`config.mk`:
```
export PLATFORM = asap7
export DESIGN_NAME = iic_target
export DESIGN_NICKNAME = d
export VERILOG_FILES = /design/src/rtl/iic_target.sv
export SDC_FILE = /design/constraint.sdc
export NUM_CORES = 1
export LEC_CHECK = 0
export CORE_MARGIN = 1
export CORE_UTILIZATION = 55
export CORNER = BC
export CTS_BUF_LIST = BUFx4_ASAP7_75t_R BUFx8_ASAP7_75t_R
export CTS_CLUSTER_DIAMETER = 10
export CTS_CLUSTER_SIZE = 24
export DETAILED_ROUTE_END_ITERATION = 10
export DONT_BUFFER_PORTS = 1
export GPL_ROUTABILITY_DRIVEN = 0
export PLACE_DENSITY = 0.73
export SETUP_SLACK_MARGIN = 30.0
export SLEW_MARGIN = 10
export SYNTH_ARGS = -nofsm -noshare
export SYNTH_HDL_FRONTEND = slang
export SYNTH_SLANG_ARGS = --single-unit
```
`constraint.sdc`:
```
# times in ps, capacitances in fF
create_clock -name clock -period 250 [get_ports clock]
set_input_delay 37.5 -clock clock [delete_from_list [all_inputs] [get_ports clock]]
set_output_delay 37.5 -clock clock [all_outputs]
set_load 0.5 [all_outputs]
```
`src/rtl/iic_target.sv`:
```
// I2C target with a fixed 7-bit address. SCK/SDA are oversampled on the system clock;
// written bytes come out on rx_data/rx_valid and read bytes are fetched from tx_data.
module iic_target #(
    parameter logic [6:0]  ADDR        = 7'h50,
    parameter int unsigned SYNC_STAGES = 2
) (
    input  logic       clock,
    input  logic       reset,
    input  logic       sck_in,
    input  logic       sda_in,
    output logic       sda_oe,
    output logic       busy,
    output logic       addressed,
    output logic       rw,
    output logic [7:0] rx_data,
    output logic       rx_valid,
    input  logic [7:0] tx_data,
    output logic       tx_load,
    output logic       tx_nack
);

    typedef enum logic [2:0] {
        IDLE, ADDR_BYTE, ADDR_ACK, WRITE, WRITE_ACK, READ, READ_ACK, IGNORE
    } state_t;

    state_t state, state_n;

    logic [SYNC_STAGES-1:0] sck_sync, sda_sync;
    logic       sck_prev, sda_prev;
    logic       sck_s, sda_s;
    logic       sck_rise, sck_fall, start_det, stop_det;

    logic [2:0] bitcnt, bitcnt_n;
    logic [7:0] shift, shift_n;
    logic       ack_seen, ack_seen_n;
    logic       sda_oe_n, busy_n, addressed_n, rw_n;
    logic [7:0] rx_data_n;
    logic       rx_valid_n, tx_load_n, tx_nack_n;

    // Pin synchronisers plus history flop; reset to the idle-bus level to avoid false events.
    always_ff @(posedge clock or posedge reset) begin
        if (reset) begin
            sck_sync <= '1;
            sda_sync <= '1;
            sck_prev <= 1'b1;
            sda_prev <= 1'b1;
        end else begin
            sck_sync <= {sck_sync[SYNC_STAGES-2:0], sck_in};
            sda_sync <= {sda_sync[SYNC_STAGES-2:0], sda_in};
            sck_prev <= sck_sync[SYNC_STAGES-1];
            sda_prev <= sda_sync[SYNC_STAGES-1];
        end
    end

    assign sck_s     = sck_sync[SYNC_STAGES-1];
    assign sda_s     = sda_sync[SYNC_STAGES-1];
    assign sck_rise  = sck_s & ~sck_prev;
    assign sck_fall  = ~sck_s & sck_prev;
    assign start_det = sck_s & sda_prev & ~sda_s;
    assign stop_det  = sck_s & ~sda_prev & sda_s;

    always_ff @(posedge clock or posedge reset) begin
        if (reset) begin
            state     <= IDLE;
            bitcnt    <= 3'd0;
            shift     <= 8'h00;
            ack_seen  <= 1'b0;
            sda_oe    <= 1'b0;
            busy      <= 1'b0;
            addressed <= 1'b0;
            rw        <= 1'b0;
            rx_data   <= 8'h00;
            rx_valid  <= 1'b0;
            tx_load   <= 1'b0;
            tx_nack   <= 1'b0;
        end else begin
            state     <= state_n;
            bitcnt    <= bitcnt_n;
            shift     <= shift_n;
            ack_seen  <= ack_seen_n;
            sda_oe    <= sda_oe_n;
            busy      <= busy_n;
            addressed <= addressed_n;
            rw        <= rw_n;
            rx_data   <= rx_data_n;
            rx_valid  <= rx_valid_n;
            tx_load   <= tx_load_n;
            tx_nack   <= tx_nack_n;
        end
    end

    // Bus protocol; START/STOP override whatever the current state is doing.
    always_comb begin
        state_n     = state;
        bitcnt_n    = bitcnt;
        shift_n     = shift;
        ack_seen_n  = ack_seen;
        sda_oe_n    = sda_oe;
        busy_n      = busy;
        addressed_n = addressed;
        rw_n        = rw;
        rx_data_n   = rx_data;
        rx_valid_n  = 1'b0;
        tx_load_n   = 1'b0;
        tx_nack_n   = 1'b0;

        if (start_det) begin
            state_n     = ADDR_BYTE;
            bitcnt_n    = 3'd0;
            sda_oe_n    = 1'b0;
            addressed_n = 1'b0;
            busy_n      = 1'b1;
            ack_seen_n  = 1'b0;
        end else if (stop_det) begin
            state_n     = IDLE;
            sda_oe_n    = 1'b0;
            busy_n      = 1'b0;
            addressed_n = 1'b0;
        end else begin
            case (state)
                IDLE: ;
                ADDR_BYTE: begin
                    if (sck_rise) begin
                        shift_n  = {shift[6:0], sda_s};
                        bitcnt_n = bitcnt + 3'd1;
                        if (bitcnt == 3'd7) begin
                            // General call (address 0) is never answered.
                            if (shift[6:0] == ADDR && ADDR != 7'd0) begin
                                rw_n    = sda_s;
                                state_n = ADDR_ACK;
                            end else begin
                                state_n = IGNORE;
                            end
                        end
                    end
                end
                ADDR_ACK: begin
                    if (sck_fall) begin
                        if (!sda_oe) begin
                            sda_oe_n    = 1'b1;
                            addressed_n = 1'b1;
                        end else if (!rw) begin
                            sda_oe_n = 1'b0;
                            bitcnt_n = 3'd0;
                            state_n  = WRITE;
                        end else begin
                            tx_load_n = 1'b1;
                            shift_n   = tx_data;
                            sda_oe_n  = ~tx_data[7];
                            bitcnt_n  = 3'd0;
                            state_n   = READ;
                        end
                    end
                end
                WRITE: begin
                    if (sck_rise) begin
                        shift_n  = {shift[6:0], sda_s};
                        bitcnt_n = bitcnt + 3'd1;
                        if (bitcnt == 3'd7) begin
                            rx_data_n  = {shift[6:0], sda_s};
                            rx_valid_n = 1'b1;
                            state_n    = WRITE_ACK;
                        end
                    end
                end
                WRITE_ACK: begin
                    if (sck_fall) begin
                        if (!sda_oe) begin
                            sda_oe_n = 1'b1;
                        end else begin
                            sda_oe_n = 1'b0;
                            bitcnt_n = 3'd0;
                            state_n  = WRITE;
                        end
                    end
                end
                READ: begin
                    // bitcnt counts bits already clocked out; wrap to 0 marks the byte end.
                    if (sck_rise) begin
                        bitcnt_n = bitcnt + 3'd1;
                    end else if (sck_fall) begin
                        if (bitcnt == 3'd0) begin
                            sda_oe_n   = 1'b0;
                            ack_seen_n = 1'b0;
                            state_n    = READ_ACK;
                        end else begin
                            sda_oe_n = ~shift[~bitcnt];
                        end
                    end
                end
                READ_ACK: begin
                    if (sck_rise) begin
                        if (sda_s) begin
                            tx_nack_n   = 1'b1;
                            addressed_n = 1'b0;
                            state_n     = IGNORE;
                        end else begin
                            ack_seen_n = 1'b1;
                        end
                    end else if (sck_fall && ack_seen) begin
                        tx_load_n = 1'b1;
                        shift_n   = tx_data;
                        sda_oe_n  = ~tx_data[7];
                        bitcnt_n  = 3'd0;
                        state_n   = READ;
                    end
                end
                IGNORE: begin
                    sda_oe_n = 1'b0;
                end
                default: state_n = IDLE;
            endcase
        end
    end

endmodule
```
`asap7_excerpts/config.mk`:
```
# Some lines of asap7/config.mk
# A value set with ?= is a default, which the design's own settings replace.
export DONT_USE_CELLS          = *x1p*_ASAP7* *xp*_ASAP7*
export DONT_USE_CELLS          += SDF* ICG*
export IO_PLACER_H             ?= M4
export IO_PLACER_V             ?= M5
export MIN_ROUTING_LAYER       ?= M2
export MIN_CLK_ROUTING_LAYER   ?= M4
export MAX_ROUTING_LAYER       ?= M7
```
`asap7_excerpts/tech.lef`:
```
# Some lines of asap7/lef/asap7_tech_1x_201209.lef
LAYER M2
  TYPE ROUTING ;
  DIRECTION HORIZONTAL ;
  WIDTH 0.018 ;
  PITCH 0.045 0.036 ;
END M2
LAYER M3
  TYPE ROUTING ;
  DIRECTION VERTICAL ;
  PITCH 0.036 ;
  WIDTH 0.018 ;
END M3
LAYER M4
  TYPE ROUTING ;
  DIRECTION HORIZONTAL ;
  PITCH 0.048 ;
  WIDTH 0.024 ;
END M4
LAYER M5
  TYPE ROUTING ;
  DIRECTION VERTICAL ;
  PITCH 0.048 ;
  WIDTH 0.024 ;
END M5
LAYER M6
  TYPE ROUTING ;
  DIRECTION HORIZONTAL ;
  PITCH 0.064 ;
  WIDTH 0.032 ;
END M6
LAYER M7
  TYPE ROUTING ;
  DIRECTION VERTICAL ;
  PITCH 0.064 ;
  WIDTH 0.032 ;
  TYPE ROUTING ;
  DIRECTION VERTICAL ;
END M7
# Some lines of asap7/lef/asap7sc7p5t_28_R_1x_220121a.lef
SITE asap7sc7p5t
  CLASS CORE ;
  SIZE 0.054 BY 0.270 ;
END asap7sc7p5t
```
`asap7_excerpts/setRC.tcl`:
```
# Some lines of asap7/setRC.tcl
# Resistance in kohm and capacitance in fF, per um of wire. Final timing uses extracted values instead.
set_layer_rc -layer M2 -resistance 4.62311E-02 -capacitance 1.84542E-01
set_layer_rc -layer M3 -resistance 3.63251E-02 -capacitance 1.53955E-01
set_layer_rc -layer M4 -resistance 2.03083E-02 -capacitance 1.89434E-01
set_layer_rc -layer M5 -resistance 1.93005E-02 -capacitance 1.71593E-01
set_layer_rc -layer M6 -resistance 1.18619E-02 -capacitance 1.76146E-01
set_layer_rc -layer M7 -resistance 1.25311E-02 -capacitance 1.47030E-01
set_wire_rc -signal -resistance 3.23151E-02 -capacitance 1.73323E-01
set_wire_rc -clock -resistance 5.13971E-02 -capacitance 1.44549E-01
```
`asap7_excerpts/cells.lib`:
```
/* An excerpt, not the whole library; the values are those that the flow read. Cells: for some kinds
   of gate, the type with the most instances after synthesis of run 1. It also covers part of the
   worst setup path after synthesis of run 1. Delay tables are given for some arcs of that path. Of
   an arc's conditions, only those that set its delay on the path are kept. Units and nominal
   conditions, the same in each file, are given once. Other cells, attributes and tables are
   omitted. */
/* asap7/lib/NLDM/asap7sc7p5t_AO_RVT_FF_nldm_211120.lib.gz */
library (asap7sc7p5t_AO_RVT_FF_nldm_211120) {
  delay_model : table_lookup;
  capacitive_load_unit (1,ff);
  leakage_power_unit : "1pW";
  time_unit : "1ps";
  voltage_unit : "1V";
  nom_temperature : 0;
  nom_voltage : 0.77;
  operating_conditions (PVT_0P77V_0C) {
    process : 1;
    temperature : 0;
    voltage : 0.77;
  }
  lu_table_template (delay_template_7x7_x1) {
    variable_1 : input_net_transition;
    variable_2 : total_output_net_capacitance;
  }
  cell (AO21x1_ASAP7_75t_R) {
    area : 0.08748;
    pin (Y) {
      direction : output;
      function : "(A1 * A2) + (B)";
      timing () {
        related_pin : "A1";
        timing_sense : positive_unate;
        timing_type : combinational;
        cell_rise (delay_template_7x7_x1) {
          index_1 ("5, 10, 20, 40, 80, 160, 320");
          index_2 ("0.72, 1.44, 2.88, 5.76, 11.52, 23.04, 46.08");
          values ( \
            "12.3055, 14.5756, 18.6417, 26.3407, 41.4758, 71.6442, 131.91", \
            "13.1817, 15.4555, 19.5162, 27.1924, 42.3259, 72.4991, 132.773", \
            "14.6324, 16.9478, 21.0517, 28.7675, 43.9163, 74.0792, 134.357", \
            "16.6418, 18.9863, 23.1403, 30.9362, 46.1613, 76.3499, 136.627", \
            "19.4189, 21.8306, 26.0481, 33.8641, 49.1102, 79.3977, 139.703", \
            "22.4473, 25.0522, 29.416, 37.2563, 52.5083, 82.8766, 143.398", \
            "24.9463, 27.905, 32.6417, 40.7703, 56.2426, 86.6612, 147.136" \
          );
        }
      }
    }
    pin (A1) {
      direction : input;
      capacitance : 0.620008;
    }
    pin (A2) {
      direction : input;
      capacitance : 0.634173;
    }
    pin (B) {
      direction : input;
      capacitance : 0.634463;
    }
  }
}
/* asap7/lib/NLDM/asap7sc7p5t_INVBUF_RVT_FF_nldm_220122.lib.gz */
library (asap7sc7p5t_INVBUF_RVT_FF_nldm_211120) {
  cell (INVx1_ASAP7_75t_R) {
    area : 0.04374;
    leakage_power () {
      value : 32.6162;
    }
    pin (Y) {
      direction : output;
      function : "!A";
    }
    pin (A) {
      direction : input;
      capacitance : 0.683716;
    }
  }
}
/* asap7/lib/NLDM/asap7sc7p5t_OA_RVT_FF_nldm_211120.lib.gz */
library (asap7sc7p5t_OA_RVT_FF_nldm_211120) {
  lu_table_template (delay_template_7x7_x1) {
    variable_1 : input_net_transition;
    variable_2 : total_output_net_capacitance;
  }
  cell (OA211x2_ASAP7_75t_R) {
    area : 0.11664;
    pin (Y) {
      direction : output;
      function : "(A1 * B * C) + (A2 * B * C)";
      timing () {
        related_pin : "B";
        timing_sense : positive_unate;
        timing_type : combinational;
        when : "(A1 * A2 * C)";
        cell_fall (delay_template_7x7_x1) {
          index_1 ("5, 10, 20, 40, 80, 160, 320");
          index_2 ("1.44, 2.88, 5.76, 11.52, 23.04, 46.08, 92.16");
          values ( \
            "25.5709, 28.4498, 33.0229, 40.6906, 54.6497, 81.6411, 135.344", \
            "27.1545, 30.0301, 34.6137, 42.2793, 56.2518, 83.2508, 136.919", \
            "30.2822, 33.1619, 37.7473, 45.4664, 59.4371, 86.4662, 140.152", \
            "37.2423, 40.0897, 44.6696, 52.339, 66.1468, 93.1346, 146.809", \
            "48.6831, 51.7503, 56.5542, 64.3494, 78.3568, 105.297, 158.872", \
            "65.2794, 68.6959, 73.9071, 82.1731, 96.3258, 123.216, 176.919", \
            "90.0987, 93.9446, 99.7867, 108.586, 123.282, 150.49, 204.032" \
          );
        }
      }
    }
    pin (A1) {
      direction : input;
      capacitance : 0.541166;
    }
    pin (A2) {
      direction : input;
      capacitance : 0.570419;
    }
    pin (B) {
      direction : input;
      capacitance : 0.437017;
    }
    pin (C) {
      direction : input;
      capacitance : 0.447261;
    }
  }
  cell (OA21x2_ASAP7_75t_R) {
    area : 0.10206;
    leakage_power () {
      value : 118.393;
    }
    pin (Y) {
      direction : output;
      function : "(A1 * B) + (A2 * B)";
    }
    pin (A1) {
      direction : input;
      capacitance : 0.618357;
    }
    pin (A2) {
      direction : input;
      capacitance : 0.64849;
    }
    pin (B) {
      direction : input;
      capacitance : 0.636321;
    }
  }
}
/* asap7/lib/NLDM/asap7sc7p5t_SIMPLE_RVT_FF_nldm_211120.lib.gz */
library (asap7sc7p5t_SIMPLE_RVT_FF_nldm_250407) {
  cell (NAND2x1_ASAP7_75t_R) {
    area : 0.08748;
    cell_leakage_power : 73.0228;
    leakage_power () {
      value : 73.0228;
    }
    pin (Y) {
      direction : output;
      function : "(!A) + (!B)";
    }
    pin (A) {
      direction : input;
      capacitance : 1.07898;
    }
    pin (B) {
      direction : input;
      capacitance : 1.08055;
    }
  }
}
/* asap7/lib/NLDM/asap7sc7p5t_SEQ_RVT_FF_nldm_220123.lib */
library (asap7sc7p5t_SEQ_RVT_FF_nldm_220123) {
  lu_table_template (delay_template_7x7) {
    variable_1 : input_net_transition;
    variable_2 : total_output_net_capacitance;
  }
  cell (DFFASRHQNx1_ASAP7_75t_R) {
    area : 0.37908;
    leakage_power () {
      value : 190.671;
    }
    pin (QN) {
      direction : output;
      function : "IQN";
      timing () {
        related_pin : "CLK";
        timing_sense : non_unate;
        timing_type : rising_edge;
        cell_fall (delay_template_7x7) {
          index_1 ("5, 10, 20, 40, 80, 160, 320");
          index_2 ("0.72, 1.44, 2.88, 5.76, 11.52, 23.04, 46.08");
          values ( \
            "36.5224, 40.4407, 46.7566, 56.3899, 71.9257, 99.6584, 153.253", \
            "38.0546, 41.9779, 48.2945, 57.9249, 73.4601, 101.169, 154.744", \
            "40.8568, 44.7739, 51.0991, 60.73, 76.2625, 103.966, 157.508", \
            "45.0069, 48.9207, 55.2367, 64.8754, 80.4174, 108.155, 161.747", \
            "50.5199, 54.4289, 60.7485, 70.3828, 85.9414, 113.695, 167.257", \
            "57.7569, 61.6462, 67.9493, 77.5765, 93.1119, 120.851, 174.49", \
            "66.8251, 70.6945, 76.9778, 86.5942, 102.135, 129.85, 183.41" \
          );
        }
      }
    }
    pin (CLK) {
      direction : input;
      capacitance : 0.503152;
    }
    pin (D) {
      direction : input;
      capacitance : 0.623429;
    }
    pin (RESETN) {
      direction : input;
      capacitance : 0.802909;
    }
    pin (SETN) {
      direction : input;
      capacitance : 1.16446;
    }
    ff (IQN,IQNN) {
      clear : "!SETN";
      clocked_on : "CLK";
      next_state : "!D";
      preset : "!RESETN";
    }
  }
}
```
-- Use of the excerpt's cells after synthesis of run 1
- cells by type (library cell ; number ; area (µm²)):
    DFFASRHQNx1 ; 36 ; 13.647
    INVx1 ; 35 ; 1.531
    NAND2x1 ; 29 ; 2.537
    OA21x2 ; 24 ; 2.449
    AO21x1 ; 18 ; 1.575
    OA211x2 ; 15 ; 1.750
    types not in the excerpt (31) ; 100 ; 10.877
    total ; 257 ; 34.365

-- Worst setup path after synthesis of run 1, arc by arc
OpenSTA, ideal clock, no wires.
- path kind: register to register
- launch clock arrival: 0.0 ps
- arcs (library cell ; pins ; transitions ; slew at the input (ps) ; output load (fF) ; cell delay (ps)):
    DFFASRHQNx1 ; CLK to QN ; rise to fall ; 0.0 ; 4.39 ; 50.3
    INVx1 ; A to Y ; fall to rise ; 34.0 ; 5.36 ; 27.3
    AND3x1 ; B to Y ; rise to rise ; 37.9 ; 3.47 ; 30.9
    AO21x1 ; A1 to Y ; rise to rise ; 25.3 ; 1.94 ; 18.9
    NOR3x1 ; C to Y ; rise to fall ; 15.0 ; 3.44 ; 19.3
    OA211x2 ; B to Y ; fall to fall ; 26.3 ; 1.24 ; 32.1
    AOI21x1 ; B to Y ; fall to rise ; 10.8 ; 0.62 ; 9.0
- arrival: 187.8 ps
- required time: 234.7 ps
- setup slack: 46.9 ps

==> flow_metrics.py, run 1 <==
metrics = {
    "route": {
        "drc": 0,
        "wire_per_inst_um": 1.70,
        "wirelength_um": 616,
        "num_vias": 2439,
        "route.m4.wl_um": 67,
        "vias_per_cell": 6.72,
        "drtAntennaViolNets": 0,
        "highest_layer": "M5",
        "drt_pass1_iterations": 3,
        "wl_m3_um": 279,
        "wl_m2_um": 253,
        "drtIter0Drc": 94,
    },
    "setup_path": {
        "cp_max_fo": 9,
        "cp.required_ps": 277,
        "crit_start": "state[2]",
        "arrival_ps": 240,
        "r2r_start": "state[2]",
        "setup.worst_path.class": "flop to flop",
        "worst_setup_path_end_kind": "flop",
        "cp-start-kind": "flop",
    },
    "yosys": {
        "yosysTopAreaCellShare_pct": 39.7,
        "syn_area_per_cell_um2": 0.134,
        "synth_top_area_cell": "DFFASRHQNx1",
        "synth_cells": 257,
        "ys_warn_count": 1,
        "synthesis.area_um2": 34.4,
        "synth-seq-cells": 36,
        "ys_types": 37,
        "synthFlopType": "DFFASRHQNx1",
        "synthTopCellsByArea": "DFFASRHQNx1 40%, NAND2x1 7.4%, OA21x2 7.1%",
        "async_reset_ff_share_pct": 100,
        "seq_area_frac_synth_pct": 39.7,
    },
    "timing": {
        "hold_ws_ps": 5.72,
        "finalCritPeriodShare_pct": 85.1,
        "worstMarginPinSlew_ps": 118,
        "slew_headroom_pct": 63.2,
        "skew_ps": 2.27,
        "maxSlewViolCount": 0,
        "fin_crit_ps": 213,
        "hold_violations": 0,
        "rsz0062_at_grt": "false",
        "fin_tns_setup_ps": 0,
        "setup_violations": 0,
        "setup_slack_ps": 37.2,
        "max_freq_mhz": 4700,
    },
    "cts": {
        "clk_path_buf_depth": 2,
        "clk_latency_ps": 41,
        "cts_made_buffers": 5,
        "cts.sinks": 36,
        "cts_tree": "built",
        "clock-root-buffer": "BUFx4",
        "path_clk_slew_ps": 16,
        "htree_levels": 2,
        "ctsResizeCount": 0,
    },
    "finish": {
        "drive_above_1_share_pct": 30.6,
        "final_cell_area_um2": 38.5,
        "syn_to_final_growth_pct": 12.1,
        "final_util_pct": 65.1,
        "final_cells": 363,
        "antenna_cells": 0,
        "fillers": 325,
        "nets": 318,
    },
    "power_and_ir_drop": {
        "finalPower_mw": 1.15,
        "vdd.ir_drop.worst_uv": 6840,
        "pwr_density_cell_nw_per_um2": 29800,
        "p_leak_nw": 19.8,
    },
    "die": {
        "core.rowCount": 28,
        "chipHeight_um": 9.90,
        "fp.dieW_um": 9.90,
        "dieArea_um2": 98.1,
        "core-area_um2": 59.2,
        "initial_core_util_pct": 58.1,
        "ios": 27,
    },
    "hold_path": {
        "min_path_type": "input pin to flop",
        "holdCritStartpoint": "sda_in",
    },
    "placed_design": {
        "preCtsSetupSlack_ps": 36.3,
        "placed_area_um2": 36.9,
        "numPortBuffers": 0,
        "dpl.cell_count": 346,
        "dp_hpwl_um": 475,
    },
    "global_routing": {
        "grt_pass1_wl_um": 1020,
        "grt_pass1_vias": 2138,
        "grt_max_degree": 21,
        "gr-total-overflow": 0,
        "grt_usage_pct": 7.95,
    },
    "job": {
        "maxCapViolCount": 0,
    },
    "status": {
        "outcome": "completed",
    },
}
==> flip-flops by register name (all words and copies together) (netlist names) <==
| signal | cells |
|---|---|
| sck_sync | 2 |
| bitcnt | 3 |
| busy | 1 |
| state | 3 |
| rx_data | 8 |
| sck_prev | 1 |
| rx_valid | 1 |
| ack_seen | 1 |
| tx_load | 1 |
| shift | 8 |
| sda_prev | 1 |
| sda_oe | 1 |
| rw | 1 |
| sda_sync | 2 |
| addressed | 1 |
| tx_nack | 1 |
==> routing by layer <==
| metal | track usage [%] | vias up |
|---|---|---|
| M7 | 0 | - |
| M6 | 0 | 0 |
| M5 | 1.46 | 0 |
| M4 | 2.65 | 19 |
| M3 | 14.3 | 142 |
| M2 | 20.7 | 1342 |
| M1 | - | 936 |
==> placed cells by master, fill, tap and decap left out, drive strengths merged, types with 3 or more instances in the layout <==
| cell | netlist | final |
|---|---|---|
| AND3 | 9 | 9 |
| OA211 | 15 | 15 |
| BUF | 14 | 28 |
| OR4 | 4 | 4 |
| AND2 | 13 | 13 |
| AO21 | 18 | 18 |
| INV | 37 | 38 |
| OR2 | 3 | 3 |
| AO32 | 3 | 3 |
| AOI21 | 10 | 10 |
| NAND2 | 31 | 31 |
| NOR2 | 8 | 8 |
| OR3 | 13 | 13 |
| OA21 | 24 | 24 |
| TIEHI | 1 | 36 |
| DFFASRHQN | 36 | 36 |
==> cell usage after synthesis (2+ instances only) <==
cell / count
BUFx3: 2
OR4x1: 4
BUFx6f: 4
AND4x1: 2
NAND2x1: 29
OAI21x1: 2
AOI21x1: 10
BUFx2: 6
AND2x2: 12
INVx1: 35
AO222x2: 2
AO32x1: 3
AO21x1: 18
OR3x1: 13
OR5x1: 2
NAND2x2: 2
BUFx12f: 2
OR2x2: 3
DFFASRHQNx1: 36
OA211x2: 15
AO221x1: 2
NOR2x1: 7
OA21x2: 24
AND3x1: 9
==> cell type report <==
| type | instances | area (um^2) | area share (%) |
|---|---|---|---|
| Clock buffer | 7 | 0.787 | 2.04 |
| Sequential cell | 36 | 13.6 | 35.4 |
| Tie cell | 36 | 1.57 | 4.09 |
| Clock inverter | 1 | 0.0875 | 0.227 |
| Tap cell | 56 | 1.63 | 4.24 |
| Multi-Input combinational cell | 169 | 17.3 | 44.8 |
| Timing Repair Buffer | 21 | 1.84 | 4.77 |
| Inverter | 37 | 1.69 | 4.39 |
==> critical path, stage by stage, from the launching register on <==
cell	delay (ps)
DFFASRHQNx1	54
INVx2	22
AND3x1	31
AO21x1	20
NOR3x1	23
OA211x2	35
AOI21x1	9
==> timing repair <==
action,4_1_cts,5_1_grt
hold buffers,4,0
endpoints found under the hold margin,2,0
setup buffers,0,5
setup endpoints to repair,0,9
==> cell families after synthesis <==
logic type      share of synthesized area (%)
xor+xnor                                0.976
flops                                    39.7
buf+inv                                  9.93
other cells                             0.127
simple gates                             23.2
compound gates                           26.1
==> worst paths after layout <==
| check | depth (start not counted) | endpoint | slack [ps] |
|---|---|---|---|
| max | 6 | shift[5] | 37 |
| max in group asynchronous | 2 | bitcnt[1] | 175 |
| min in group asynchronous | 1 | rw | 9 |
| min reg2reg | 1 | sck_sync[1] | 32 |
| min | 2 | sda_sync[0] | 6 |
| max reg2reg | 6 | shift[5] | 37 |
==> power by group <==
group,total [mW],internal [mW],leakage (nW),switching (mW)
Clock,0.150,0.0776,0.674,0.0723
Sequential,0.346,0.267,4.05,0.0792
Combinational,0.650,0.330,15.1,0.320
Power figures use the tool's default switching activity.
==> run 2, diff against run 1 <==
- ABC_AREA: default -> 1
==> run 2 against run 1 <==
- wire length rose by 18%
- power rose by 13%
- fmax rose by 0.30%
- critical path depth rose by 3
- flip-flop and latch count did not move
- clock-buffer cell count fell by 2
- largest cell class unchanged
- synthesized area rose by 16%
- die area rose by 13%
- register-to-register slack barely moved
- via count rose by 12%
- combinational power rose by 28%
- hold slack got worse by 1.6 ps
==> flow_metrics.py, run 2 <==
metrics = {
    "setup_path": {
        "setup.worst_path.class": "flop to flop",
        "cp-start-kind": "flop",
        "cp_max_fo": 5,
        "worst_setup_path_end_kind": "flop",
        "cp.required_ps": 279,
        "arrival_ps": 241,
    },
    "die": {
        "initial_core_util_pct": 56.2,
        "chipHeight_um": 10.5,
        "core.rowCount": 31,
        "core-area_um2": 71.0,
        "dieArea_um2": 111,
        "fp.dieW_um": 10.5,
        "ios": 27,
    },
    "finish": {
        "drive_above_1_share_pct": 16.3,
        "antenna_cells": 0,
        "final_cell_area_um2": 44.5,
        "syn_to_final_growth_pct": 11.5,
        "final_util_pct": 62.7,
        "reg_top3": "rx_data (8), shift (8)",
        "final_common_cell": "INVx1",
        "mostFrequentLayoutCells": "47 x INVx1, 44 x OAI21x1, 42 x NAND2x1",
        "nets": 374,
    },
    "cts": {
        "cts_made_buffers": 5,
        "htree_levels": 2,
        "clock-root-buffer": "BUFx4",
        "cts.sinks": 36,
        "clk_latency_ps": 42,
        "path_clk_slew_ps": 18,
        "clk_path_buf_depth": 2,
        "ctsResizeCount": 0,
        "cts_tree": "built",
    },
    "power_and_ir_drop": {
        "p_comb_share_pct": 64.4,
        "pwr_density_cell_nw_per_um2": 29200,
        "finalPower_mw": 1.30,
        "switching_share_pct": 53.0,
        "vdd.ir_drop.worst_uv": 6990,
        "p_leak_nw": 21.1,
        "clockPowerShare_pct": 10.2,
        "internal_power_uw": 609,
        "p_sw_uw": 687,
        "seqPwrFrac_pct": 25.4,
    },
    "route": {
        "highest_layer": "M5",
        "num_vias": 2724,
        "drt_pass1_iterations": 3,
        "wirelength_um": 726,
        "wl_m3_um": 354,
        "drtAntennaViolNets": 0,
        "drc": 0,
        "wl_m2_um": 276,
        "vias_per_cell": 6.41,
        "wire_per_inst_um": 1.71,
        "drtIter0Drc": 48,
        "route.m4.wl_um": 74,
    },
    "yosys": {
        "synthTopCellsByArea": "DFFASRHQNx1 34%, OAI21x1 13%, NAND2x1 9.2%",
        "synth_most_common_cell": "INVx1",
        "seq_area_frac_synth_pct": 34.2,
        "ys_types": 33,
        "async_reset_ff_share_pct": 100,
        "synth_top_area_cell": "DFFASRHQNx1",
        "ys_warn_count": 1,
        "synth-seq-cells": 36,
        "synthFlopType": "DFFASRHQNx1",
        "yosysTopAreaCellShare_pct": 34.2,
        "syn_area_per_cell_um2": 0.129,
        "synthTopCellsByCount": "47 x INVx1, 44 x OAI21x1, 42 x NAND2x1, 39 x NOR2x1, 36 x DFFASRHQNx1",
        "synthesis.area_um2": 39.9,
        "synth_cells": 310,
    },
    "timing": {
        "maxSlewViolCount": 0,
        "fin_tns_setup_ps": 0,
        "max_freq_mhz": 4710,
        "fin_crit_ps": 212,
        "finalCritPeriodShare_pct": 84.9,
        "skew_ps": 2.65,
        "rsz0062_at_grt": "true",
        "slew_headroom_pct": 57.8,
        "setup_violations": 0,
        "hold_ws_ps": 4.13,
        "hold_violations": 0,
        "worstMarginPinSlew_ps": 135,
    },
    "global_routing": {
        "grt_max_degree": 21,
        "grt_pass1_wl_um": 1170,
        "grt_usage_pct": 8.28,
        "grt_pass1_vias": 2466,
        "gr-total-overflow": 0,
    },
    "hold_path": {
        "min_path_type": "input pin to flop",
    },
    "placed_design": {
        "placed_area_um2": 42.8,
        "numPortBuffers": 0,
        "dp_hpwl_um": 576,
    },
    "job": {
        "maxCapViolCount": 0,
    },
    "status": {
        "outcome": "completed",
    },
}
[run 2: cell count changes in the layout (fill, tap and decap cells not counted), moves of 4 or more]
cell and delta:
NAND2x1 +13, OA211x2 -12, INVx1 +12, NOR2x1 +32, NAND3x1 +10, AND2x2 -7
OR3x1 -13, OAI21x1 +42, OR4x1 -4, NAND2x2 +5, AOI21x1 +5, AND3x1 -5
OA21x2 -19
[run 2: cells by family (layout without fill, tap and decap cells)]
family	count (synthesis)	count (layout)	share of synthesized area, %
AO/OA/AOI/OAI	94	94	26.1
XOR/XNOR	1	1	0.402
buffers and inverters	63	81	9.73
flip-flops	36	36	34.2
other	1	36	0.110
AND/OR/NAND/NOR	115	115	29.4
[run 2: critical path: stages, from the launching register on]
cell	delay (ps)
DFFASRHQNx1	44
BUFx6f	17
OAI21x1	20
INVx1	25
NOR2x1	26
AOI21x1	16
NOR2x1	11
NAND2x1	17
OAI21x1	10
NAND2x1	12
[run 2: path summary, 6_finish.rpt]
path	startpoint	to	slack (ps)	cells after the start
min in group asynchronous	reset	rx_data[4]	12	1
max in group asynchronous	reset	state[0]	170	2
worst max-delay path	sda_sync[1]	state[1]	38	9
worst max register to register	sda_sync[1]	state[1]	38	9
worst min register to register	sck_sync[0]	sck_sync[1]	34	1
worst min-delay path	sda_in	sda_sync[0]	4	2
[run 2: power by group through the flow]
stage | Combinational [mW] | Clock (mW) | Sequential [mW]
final | 0.835 | 0.133 | 0.329
after global routing | 0.869 | 0.142 | 0.334
after floorplan | 0.779 | 0 | 0.304
after CTS | 0.831 | 0.135 | 0.330
after global placement | 0.820 | 0 | 0.337
after detailed placement | 0.824 | 0 | 0.337
[run 2: through the flow]
step,instances,setup WS (ps)
2_1_floorplan,345,38.6
3_3_place_gp,407,26.5
3_5_place_dp,407,21.7
4_1_cts,422,34.8
5_1_grt,425,29.6
6_report,425,37.8
[run 2: area by class of cell]
| cell class | instances | area [um^2] |
|---|---|---|
| Fill cell | 381 | 26.5 |
| Sequential cell | 36 | 13.6 |
| Clock inverter | 3 | 0.219 |
| Timing Repair Buffer | 22 | 1.98 |
| Tie cell | 36 | 1.57 |
| Multi-Input combinational cell | 210 | 22.3 |
| Clock buffer | 5 | 0.510 |
| Tap cell | 62 | 1.81 |
| Inverter | 51 | 2.42 |
[run 2: per-layer routing]
| metal | vias up | track usage, % |
|---|---|---|
| M1 | 1058 | - |
| M5 | 0 | 1.91 |
| M4 | 22 | 2.57 |
| M7 | - | 0 |
| M3 | 151 | 16.3 |
| M2 | 1493 | 19.6 |
| M6 | 0 | 0 |
[run 2: what timing repair did]
| action | 4_1_cts | 5_1_grt |
|---|---|---|
| endpoints found under the setup margin | 22 | 7 |
| hold endpoints to repair | 2 | 0 |
| hold buffers | 4 | 0 |
| pin swaps | 0 | 2 |
| setup buffers | 3 | 3 |
==> run 3, diff against run 2 <==
- ABC_AREA: 1 -> 0
- clock period: 250 -> 210 ps (I/O delays scaled with it)
==> run 3 against run 2 <==
- combinational power increased by 13%
- fmax grew 6.4%
- clock skew decreased by 0.052 ps
- setup slack worse by 27 ps
- register-to-register slack got worse by 27 ps
- largest power group unchanged
- core utilization rose by 8.4 points
- cell count fell by 7.3%
- largest cell class unchanged
- critical path depth down 3
- clock-buffer cell count increased by 2
- sequential power up 20%
- clock power is 35% higher
- global-route usage grew 0.32 points
==> flow_metrics.py, run 3 (same netlist as run 1, synthesis figures left out) <==
metrics = {
    "status": {
        "outcome": "completed",
    },
    "route": {
        "wl_m2_um": 245,
        "drtAntennaViolNets": 0,
        "wire_per_inst_um": 1.74,
        "drc": 0,
        "wl_m3_um": 330,
        "drt_pass1_iterations": 4,
        "drtIter0Drc": 59,
        "num_vias": 2636,
        "vias_per_cell": 6.69,
        "wirelength_um": 684,
        "route.m4.wl_um": 91,
    },
    "setup_path": {
        "cp.required_ps": 238,
        "cp_num_cells": 6,
        "r2r_end": "state[2]",
        "cpMaxStageDelayCell": "DFFASRHQNx1",
        "path_buf_inv": 1,
        "cp-start-kind": "flop",
        "reg2reg_slack_ps": 11,
        "setup.worst_path.class": "flop to flop",
        "critPathTopFamily": "compound AO/OA/AOI/OAI gates",
        "crit_start": "state[0]",
        "worst_setup_path_end_kind": "flop",
        "r2r_start": "state[0]",
        "arrival_ps": 227,
        "rr_worst_depth": 6,
        "endpoint": "state[2]",
        "worstPathCellList": "BUFx6f, AND2x2, AO32x1, AO222x2, OR4x1, OAI21x1",
        "critical_path.max_stage_delay_ps": 50,
        "cp_max_fo": 13,
    },
    "power_and_ir_drop": {
        "finalPower_mw": 1.52,
        "p_leak_nw": 23.4,
        "vdd.ir_drop.worst_uv": 8470,
        "pwr_density_cell_nw_per_um2": 36100,
    },
    "placed_design": {
        "preCtsSetupSlack_ps": 9.00,
        "dpl.cell_count": 355,
        "dp_hpwl_um": 503,
        "numPortBuffers": 0,
    },
    "die": {
        "core.rowCount": 28,
        "fp.dieW_um": 9.90,
        "chipHeight_um": 9.90,
        "initial_core_util_pct": 58.1,
        "ios": 27,
        "dieArea_um2": 98.1,
        "core-area_um2": 59.2,
    },
    "timing": {
        "rsz0062_at_grt": "true",
        "slew_headroom_pct": 58.1,
        "fin_tns_setup_ps": 0,
        "max_freq_mhz": 5010,
        "hold_violations": 0,
        "setup_violations": 0,
        "maxSlewViolCount": 0,
        "skew_ps": 2.60,
        "fin_crit_ps": 199,
        "finalCritPeriodShare_pct": 95.0,
        "worstMarginPinSlew_ps": 134,
        "setup_slack_ps": 10.5,
    },
    "global_routing": {
        "grt_pass1_wl_um": 1090,
        "grt_usage_pct": 8.61,
        "gr-usage-m3_pct": 16.8,
        "m4_usage_pct": 2.56,
        "m2_usage_pct": 20.9,
        "gr-total-overflow": 0,
        "grt.busiest_layer": "M2",
        "grt_max_degree": 20,
        "grt_pass1_vias": 2235,
    },
    "finish": {
        "final_cells": 394,
        "nets": 349,
        "mostFrequentLayoutCells": "36 x DFFASRHQNx1, 36 x TIEHIx1, 35 x BUFx3",
        "drive_above_1_share_pct": 39.3,
        "antenna_cells": 0,
        "reg_top3": "rx_data (8), shift (8)",
        "syn_to_final_growth_pct": 22.5,
    },
    "cts": {
        "path_clk_slew_ps": 17,
        "clock-root-buffer": "BUFx4",
        "clk_latency_ps": 41,
        "cts.sinks": 36,
        "cts_made_buffers": 5,
        "clk_path_buf_depth": 2,
        "htree_levels": 2,
        "cts_tree": "built",
    },
    "hold_path": {
        "min_path_type": "input pin to flop",
    },
    "job": {
        "maxCapViolCount": 0,
    },
}
-- run 3: power breakdown --
part / total [mW] / internal, mW / switching (mW)
Sequential: 0.394 / 0.318 / 0.0762
Combinational: 0.943 / 0.502 / 0.441
Clock: 0.180 / 0.0924 / 0.0880
Total: 1.52 / 0.913 / 0.605
-- run 3: worst min-delay path by stage --
stage	slack, ps	startpoint	end	cells past startpoint
after floorplan	22	sck_in	sck_sync[0]	0
after global placement	22	sda_in	sda_sync[0]	0
after detailed placement	22	sda_in	sda_sync[0]	0
after CTS	4	tx_data[1]	shift[1]	3
after global routing	4	tx_data[2]	shift[2]	3
final	4	tx_data[1]	shift[1]	3
-- run 3: area by class of cell --
class,count,area (um^2)
Multi-Input combinational cell,169,17.6
Fill cell,308,17.1
Sequential cell,36,13.6
Timing Repair Buffer,52,5.07
Inverter,37,1.72
Tap cell,56,1.63
Tie cell,36,1.57
Clock buffer,7,0.787
Clock inverter,1,0.0875
-- run 3: layer usage --
metal,up-vias,part of all wire (%)
M7,-,0
M6,0,0
M5,0,2.3
M4,18,13
M3,207,48
M2,1414,36
M1,997,-
-- run 3: repair_timing --
item,in CTS,in global routing
setup buffers,19,5
gates resized for setup,9,3
hold endpoints to repair,2,0
setup endpoints to repair,26,25
pin swaps,11,10
cloned,1,0
hold buffers,6,0
-- run 3: worst reg2reg max path, stage delays in order (launching register included) --
cell	delay [ps]
DFFASRHQNx1	50
BUFx6f	21
AND2x2	24
AO32x1	22
AO222x2	33
OR4x1	28
OAI21x1	8
-- run 3: stage by stage --
step                util (%)  hold slack [ps]  area, um^2
floorplan                  -             21.5        36.1
global placement        64.1             21.6        38.0
detailed placement      64.1             21.6        38.0
CTS                     70.1             4.10        41.5
global route            71.1             3.99        42.1
finish                  71.1             4.47        42.1
